==> src/rtl/pb_uart_rx_monitor_pkg.sv <==
// Shared types and constants for the UART receive monitor.
package pb_uart_mon_pkg;

  typedef enum logic [1:0] {
    IDLE,
    START,
    DATA,
    STOP
  } rx_state_e;

  localparam logic [7:0] AsciiLf = 8'h0A;

endpackage

==> src/rtl/pb_uart_rx_monitor_fifo.sv <==
// Small synchronous FIFO; the head entry is visible on data_o whenever not empty.
// A push into a full FIFO is accepted only when a pop happens in the same cycle.
module pb_uart_rx_monitor_fifo #(
  parameter int unsigned Depth     = 16,
  parameter int unsigned DataWidth = 8
) (
  input  logic                 clk_i,
  input  logic                 rst_ni,
  input  logic                 push_i,
  input  logic [DataWidth-1:0] data_i,
  input  logic                 pop_i,
  output logic [DataWidth-1:0] data_o,
  output logic                 empty_o,
  output logic                 full_o
);

  localparam int unsigned PtrW = $clog2(Depth);

  logic [DataWidth-1:0] mem_q [Depth];
  logic [PtrW-1:0]      wr_ptr_q, rd_ptr_q;
  logic [PtrW:0]        count_q;
  logic                 push_ok, pop_ok;

  assign empty_o = (count_q == '0);
  assign full_o  = (count_q == (PtrW+1)'(Depth));
  assign pop_ok  = pop_i & ~empty_o;
  assign push_ok = push_i & (~full_o | pop_ok);
  assign data_o  = mem_q[rd_ptr_q];

  // Pointers wrap naturally because Depth is a power of two.
  always_ff @(posedge clk_i or negedge rst_ni) begin
    if (!rst_ni) begin
      wr_ptr_q <= '0;
      rd_ptr_q <= '0;
      count_q  <= '0;
    end else begin
      if (push_ok) wr_ptr_q <= wr_ptr_q + 1'b1;
      if (pop_ok)  rd_ptr_q <= rd_ptr_q + 1'b1;
      case ({push_ok, pop_ok})
        2'b10:   count_q <= count_q + 1'b1;
        2'b01:   count_q <= count_q - 1'b1;
        default: count_q <= count_q;
      endcase
    end
  end

  // NOTE: storage has no reset; entries are only observable once written, and
  // the consumer-facing byte is masked while the buffer is empty.
  always_ff @(posedge clk_i) begin
    if (push_ok) mem_q[wr_ptr_q] <= data_i;
  end

endmodule

==> src/rtl/pb_uart_rx_monitor.sv <==
// 8N1 UART receive monitor: synchronises the line, deserialises frames and
// buffers received bytes for a console consumer.
module pb_uart_rx_monitor
  import pb_uart_mon_pkg::*;
#(
  parameter int unsigned BaudDiv   = 868,
  parameter int unsigned FifoDepth = 16
) (
  input  logic       clk_i,
  input  logic       rst_ni,
  input  logic       en_i,
  input  logic       rx_i,
  output logic       reading_byte_o,
  output logic [7:0] byte_o,
  output logic       byte_valid_o,
  input  logic       byte_ready_i,
  output logic       line_done_o,
  output logic       frame_err_o,
  output logic       overflow_o
);

  localparam int unsigned     CntW       = $clog2(BaudDiv);
  localparam logic [CntW-1:0] FullReload = CntW'(BaudDiv - 1);
  localparam logic [CntW-1:0] HalfReload = CntW'(BaudDiv / 2 - 1);

  rx_state_e       state_q;
  logic            rx_meta_q, rx_s_q, rx_prev_q;
  logic [CntW-1:0] cnt_q;
  logic [2:0]      bit_q;
  logic [7:0]      shift_q;
  logic            line_done_q, frame_err_q, overflow_q;

  logic       stop_sample, push, pop, fifo_empty, fifo_full;
  logic [7:0] fifo_head;

  assign stop_sample = en_i && (state_q == STOP) && (cnt_q == '0);
  assign push        = stop_sample && rx_s_q;
  assign pop         = byte_valid_o && byte_ready_i;

  pb_uart_rx_monitor_fifo #(
    .Depth    (FifoDepth),
    .DataWidth(8)
  ) u_fifo (
    .clk_i  (clk_i),
    .rst_ni (rst_ni),
    .push_i (push),
    .data_i (shift_q),
    .pop_i  (pop),
    .data_o (fifo_head),
    .empty_o(fifo_empty),
    .full_o (fifo_full)
  );

  // Synchroniser idles high so reset never looks like a start edge.
  always_ff @(posedge clk_i or negedge rst_ni) begin
    if (!rst_ni) begin
      rx_meta_q <= 1'b1;
      rx_s_q    <= 1'b1;
      rx_prev_q <= 1'b1;
    end else begin
      rx_meta_q <= rx_i;
      rx_s_q    <= rx_meta_q;
      rx_prev_q <= rx_s_q;
    end
  end

  // NOTE: sequential state uses non-blocking assignments only, so every
  // branch below reads the values from before this clock edge.
  always_ff @(posedge clk_i or negedge rst_ni) begin
    if (!rst_ni) begin
      state_q     <= IDLE;
      cnt_q       <= '0;
      bit_q       <= '0;
      shift_q     <= '0;
      line_done_q <= 1'b0;
      frame_err_q <= 1'b0;
      overflow_q  <= 1'b0;
    end else begin
      line_done_q <= 1'b0;
      frame_err_q <= 1'b0;
      if (push && fifo_full && !pop) overflow_q <= 1'b1;

      if (!en_i) begin
        state_q <= IDLE;
      end else begin
        case (state_q)
          IDLE: begin
            // Needs a high rx_s first, so a low line after a bad stop bit waits.
            if (rx_prev_q && !rx_s_q) begin
              state_q <= START;
              cnt_q   <= HalfReload;
            end
          end
          START: begin
            if (cnt_q == '0) begin
              if (!rx_s_q) begin
                state_q <= DATA;
                cnt_q   <= FullReload;
                bit_q   <= '0;
              end else begin
                state_q <= IDLE;
              end
            end else begin
              cnt_q <= cnt_q - 1'b1;
            end
          end
          DATA: begin
            if (cnt_q == '0) begin
              shift_q <= {rx_s_q, shift_q[7:1]};
              cnt_q   <= FullReload;
              if (bit_q == 3'd7) state_q <= STOP;
              else               bit_q   <= bit_q + 1'b1;
            end else begin
              cnt_q <= cnt_q - 1'b1;
            end
          end
          STOP: begin
            if (cnt_q == '0) begin
              state_q <= IDLE;
              if (rx_s_q) line_done_q <= (shift_q == AsciiLf);
              else        frame_err_q <= 1'b1;
            end else begin
              cnt_q <= cnt_q - 1'b1;
            end
          end
          default: state_q <= IDLE;
        endcase
      end
    end
  end

  assign reading_byte_o = (state_q != IDLE);
  assign byte_valid_o   = ~fifo_empty;
  assign byte_o         = byte_valid_o ? fifo_head : 8'h00;
  assign line_done_o    = line_done_q;
  assign frame_err_o    = frame_err_q;
  assign overflow_o     = overflow_q;

endmodule
==> config.mk <==
export PLATFORM = asap7
export DESIGN_NAME = pb_uart_rx_monitor
export DESIGN_NICKNAME = d
export VERILOG_FILES = /design/src/rtl/pb_uart_rx_monitor_pkg.sv /design/src/rtl/pb_uart_rx_monitor_fifo.sv /design/src/rtl/pb_uart_rx_monitor.sv
export SDC_FILE = /design/constraint.sdc
export NUM_CORES = 1
export LEC_CHECK = 0
export ABC_AREA = 0
export BUFFER_PORTS_ARGS = -buffer_cell BUFx2_ASAP7_75t_R
export CAP_MARGIN = 20
export CORE_AREA = 0.8 0.8 13.5 26.2
export CORNER = TC
export DETAILED_ROUTE_END_ITERATION = 16
export DIE_AREA = 0 0 14.3 27
export RECOVER_POWER = 100
export SLEW_MARGIN = 15
export SYNTH_ARGS = -nofsm -noshare
export SYNTH_HDL_FRONTEND = slang
export SYNTH_HIERARCHICAL = 1
export SYNTH_MINIMUM_KEEP_SIZE = 0
export SYNTH_SLANG_ARGS = --single-unit
==> constraint.sdc <==
# times in ps, capacitances in fF
create_clock -name clk_i -period 560 [get_ports clk_i]
set_input_delay 112 -clock clk_i [delete_from_list [all_inputs] [get_ports clk_i]]
set_output_delay 112 -clock clk_i [all_outputs]
set_load 10 [all_outputs]
==> metrics.txt <==
# TYPE chip_impl_metric gauge
chip_impl_info{name="outcome",value="finished, final reports clean"} 1
chip_impl_metric{name="pwr-share-clk",unit="%"} 36.9
chip_impl_metric{name="placement.cell_area",unit="um^2"} 130
chip_impl_metric{name="worst_hold_path.num_cells",unit=""} 1
chip_impl_metric{name="clock-skew-final",unit="ps"} 9.38
chip_impl_metric{name="tightestPinTransition",unit="ps"} 198
chip_impl_metric{name="avgSynthCellArea",unit="um^2"} 0.134
chip_impl_metric{name="post-route-period-util",unit="%"} 98.5
chip_impl_metric{name="sum_neg_setup_slack",unit="ps"} 0
chip_impl_info{name="critical_path.reg2reg.endpoint",value="u_fifo/mem_q[3][6]"} 1
chip_impl_metric{name="number_of_register_bits_inferred_by_synthesis",unit=""} 170
chip_impl_metric{name="grt-ovfl-total",unit=""} 0
chip_impl_metric{name="htree_levels",unit=""} 4
chip_impl_metric{name="x_dimension_of_the_die",unit="um"} 14.3
chip_impl_info{name="hp-start",value="rx_i"} 1
chip_impl_metric{name="wirelength_m2",unit="um"} 1070
chip_impl_metric{name="layout-drive-gt1-share",unit="%"} 24.4
chip_impl_metric{name="wl",unit="um"} 2460
chip_impl_metric{name="floorplan.initialDensity",unit="%"} 39.8
chip_impl_metric{name="grt_first_pass_wirelength",unit="um"} 3860
chip_impl_metric{name="cellPowerDensity",unit="mW/mm^2"} 8260
chip_impl_metric{name="fill_cells",unit=""} 1514
chip_impl_info{name="timing.hold.worst.class",value="primary input to flip-flop"} 1
chip_impl_metric{name="drt_iter0_markers",unit=""} 195
chip_impl_metric{name="yosys_warnings",unit=""} 33
chip_impl_metric{name="critPathArrivalTime",unit="ps"} 440
chip_impl_metric{name="min_period",unit="ps"} 552
chip_impl_metric{name="postCtsHoldBufs",unit=""} 0
chip_impl_metric{name="stdcell_area",unit="um^2"} 137
chip_impl_metric{name="ioPinCount",unit=""} 18
chip_impl_metric{name="grt_max_degree",unit=""} 58
chip_impl_info{name="launch_instance_of_the_worst_register_to_register_path",value="cnt_q[2]"} 1
chip_impl_metric{name="fp.coreArea",unit="um^2"} 322
chip_impl_metric{name="r2r_cells",unit=""} 9
chip_impl_metric{name="timing_max_transition_violations_final",unit=""} 0
chip_impl_metric{name="total_switching_power",unit="W"} 0.000398
chip_impl_metric{name="groute.usage.overall",unit="%"} 7.89
chip_impl_metric{name="via_count_of_the_first_global_routing_pass",unit=""} 7318
chip_impl_metric{name="post-cts-setup-buffer-count",unit=""} 0
chip_impl_metric{name="port_buffers",unit=""} 17
chip_impl_metric{name="routedWlPerCell",unit="um"} 2.10
chip_impl_metric{name="critical_path_required",unit="ps"} 448
chip_impl_metric{name="synthCells",unit=""} 956
chip_impl_metric{name="fp-row-count",unit=""} 94
chip_impl_metric{name="floorplan.die_area",unit="um^2"} 386
chip_impl_metric{name="cts.path.max_buffers",unit=""} 2
chip_impl_metric{name="cts_buffers",unit=""} 17
chip_impl_metric{name="synth_seq_area_share",unit="%"} 41.6
chip_impl_metric{name="comb_power_share",unit="%"} 29.7
chip_impl_metric{name="clkLatencyLatePin",unit="ps"} 82
chip_impl_info{name="worst_setup_path_startpoint",value="u_fifo/rd_ptr_q[0]"} 1
chip_impl_metric{name="synth.cell_area",unit="um^2"} 128
chip_impl_metric{name="final_net_count",unit=""} 977
chip_impl_metric{name="drt_first_pass_iters",unit=""} 4
chip_impl_metric{name="timing.max_slew.rel_slack",unit="%"} 38.1
chip_impl_metric{name="synthDistinctLibCells",unit=""} 52
chip_impl_metric{name="n_antenna_cell",unit=""} 0
chip_impl_metric{name="routabilityCongestion",unit=""} 0.570
chip_impl_info{name="critPathKind",value="flip-flop to output pin"} 1
chip_impl_metric{name="postCtsResizedCells",unit=""} 0
chip_impl_metric{name="via_per_inst",unit=""} 7.02
chip_impl_metric{name="setup_slack_reg_to_reg",unit="ps"} 26
chip_impl_metric{name="finalSetupViolCount",unit=""} 0
chip_impl_info{name="cts_root_buf",value="BUFx8_ASAP7_75t_R"} 1
chip_impl_metric{name="wl_m4",unit="um"} 138
chip_impl_info{name="startpoint_type",value="flip-flop"} 1
chip_impl_metric{name="total_leakage_power",unit="nW"} 122
chip_impl_metric{name="sw_frac_of_total",unit="%"} 35.1
chip_impl_metric{name="power_frac_seq",unit="%"} 33.3
chip_impl_info{name="tritoncts",value="done"} 1
chip_impl_metric{name="antenna_left",unit=""} 0
chip_impl_metric{name="layout-area-overhead-vs-synth",unit="%"} 7.09
chip_impl_metric{name="drv_cap",unit=""} 0
chip_impl_metric{name="die_height",unit="um"} 27
chip_impl_metric{name="highest_fanout_seen_on_the_critical_path",unit=""} 57
chip_impl_metric{name="power.internal",unit="W"} 0.000735
chip_impl_metric{name="clock.fmax",unit="MHz"} 1810
chip_impl_metric{name="m3_wirelength",unit="um"} 1210
chip_impl_metric{name="routed-via-count",unit=""} 8222
chip_impl_info{name="grt_setup_unrepaired",value="false"} 1
chip_impl_metric{name="cts_sinks",unit=""} 170
chip_impl_info{name="setup.worst_path.end_class",value="output pin"} 1
chip_impl_info{name="worst_setup_path_endpoint",value="byte_o[3]"} 1
chip_impl_metric{name="vdd_ir_drop_max",unit="mV"} 3.19
chip_impl_metric{name="timing_hold_violations_final",unit=""} 0
chip_impl_metric{name="preCtsSetupSlack",unit="ps"} 31.1
chip_impl_metric{name="place.detailed.hpwl",unit="um"} 1620
chip_impl_metric{name="drcViolationCount",unit=""} 0
chip_impl_metric{name="worst_setup_hold_path_clk_slew",unit="ps"} 14
chip_impl_metric{name="worst_setup_slack_final",unit="ps"} 8.15
[worst max-delay path, stage by stage (launching register included)]
cell                     delay (ps)
DFFASRHQNx1_ASAP7_75t_R          64
BUFx4_ASAP7_75t_R                65
AND2x2_ASAP7_75t_R               43
AO21x1_ASAP7_75t_R               22
AO22x1_ASAP7_75t_R               29
OR3x1_ASAP7_75t_R                35
NAND2x1_ASAP7_75t_R              21
AND2x2_ASAP7_75t_R               23
BUFx2_ASAP7_75t_R                36
[final cells by class]
type,count,area (um^2),area share [%]
multi-input cells,623,62.1,45.2
inverters,79,3.51,2.56
clock buffers,21,6.27,4.57
flip-flops and latches,170,53.2,38.8
well taps,188,5.48,3.99
repair buffers,37,2.87,2.09
tie cells,42,1.84,1.34
clock inverters,11,1.95,1.42
[cell usage in the layout (no fill, tap or decap), types with 24 or more instances in the layout]
master and instances:
INVx1_ASAP7_75t_R 76, OA21x2_ASAP7_75t_R 42, OA211x2_ASAP7_75t_R 33, BUFx2_ASAP7_75t_R 30, NOR2x1_ASAP7_75t_R 91, NAND2x1_ASAP7_75t_R 93, DFFHQNx1_ASAP7_75t_R 128, DFFASRHQNx1_ASAP7_75t_R 42
TIEHIx1_ASAP7_75t_R 42, AO21x1_ASAP7_75t_R 127, AND4x1_ASAP7_75t_R 24, AND2x2_ASAP7_75t_R 58
[metrics by stage]
step                      power (W)  cells  util [%]  hold WS [ps]
after floorplan            0.000679    996         -          46.6
after global placement     0.000722   1139      40.3          47.3
after detailed placement   0.000723   1139      40.3          48.6
after CTS                   0.00114   1171      42.8          28.1
after global routing        0.00116   1171      42.6          28.7
final                       0.00113   1171      42.6          31.9
[sequential cells by signal (all words and copies together), names as in the netlist]
| register | cells |
|---|---|
| u_fifo/rd_ptr_q | 4 |
| overflow_o | 1 |
| rx_meta_q | 1 |
| state_q | 2 |
| u_fifo/wr_ptr_q | 4 |
| rx_s_q | 1 |
| cnt_q | 10 |
| line_done_o | 1 |
| frame_err_o | 1 |
| shift_q | 8 |
| u_fifo/mem_q | 128 |
| bit_q | 3 |
| u_fifo/count_q | 5 |
| rx_prev_q | 1 |
[power by group through the flow]
stage               clock [W]  combinational [W]  sequential (W)
detailed placement          0           0.000337        0.000387
floorplan                   0           0.000304        0.000375
CTS                  0.000422           0.000337        0.000378
global route         0.000434           0.000349        0.000379
global placement            0           0.000336        0.000386
finish               0.000418           0.000337        0.000378
[per-layer routing]
layer	up-vias	track usage (%)	share of wire, %
M1	3204	-	-
M2	4683	19.2	44
M3	303	15.5	49
M4	32	1.97	5.6
M5	0	1.92	1.6
M6	0	0	0
M7	-	0	0
[Yosys cell counts (all sizes together)]
| library cell | count | area (um^2) |
|---|---|---|
| AND2 | 58 | 5.16 |
| AND3 | 23 | 2.27 |
| AND4 | 26 | 2.71 |
| AND5 | 8 | 1.46 |
| AO21 | 128 | 11.2 |
| AO211 | 3 | 0.700 |
| AO22 | 19 | 2.52 |
| AO221 | 4 | 0.583 |
| AO32 | 4 | 0.481 |
| AOI21 | 6 | 0.700 |
| AOI211 | 3 | 0.525 |
| BUF | 82 | 8.79 |
| DFFASRHQN | 42 | 15.9 |
| DFFHQN | 128 | 37.3 |
| FA | 2 | 0.408 |
| INV | 79 | 3.48 |
| NAND2 | 94 | 8.28 |
| NAND3 | 3 | 0.481 |
| NOR2 | 92 | 8.11 |
| NOR3 | 3 | 0.481 |
| OA21 | 42 | 4.29 |
| OA211 | 33 | 3.85 |
| OA31 | 1 | 0.219 |
| OA33 | 2 | 0.292 |
| OAI21 | 21 | 2.45 |
| OAI22 | 3 | 0.437 |
| OR2 | 6 | 0.554 |
| OR3 | 15 | 1.31 |
| OR4 | 12 | 1.24 |
| OR5 | 3 | 0.365 |
| TIEHI | 2 | 0.0875 |
| XNOR2 | 7 | 1.12 |
| XOR2 | 2 | 0.321 |
[how the worst min path moves through the flow]
stage | slack [ps] | endpoint
2_1_floorplan | 47 | rx_s_q
3_3_place_gp | 47 | rx_s_q
3_5_place_dp | 49 | rx_s_q
4_1_cts | 28 | rx_meta_q
5_1_grt | 29 | rx_meta_q
6_report | 32 | rx_meta_q
[logic make-up (layout without fill, tap and decap cells)]
logic type / after synthesis / after routing / share of synthesized area (%)
xor gates and xnor gates: 9 / 9 / 1.13
DFF: 170 / 170 / 41.6
buffers and inverters: 161 / 148 / 9.58
other: 2 / 42 / 0.0683
AOI/OAI and AO/OA: 269 / 269 / 22.1
and+or+nand+nor: 343 / 343 / 25.3
adders and majority gates: 2 / 2 / 0.319
Power figures use the tool's default switching activity.
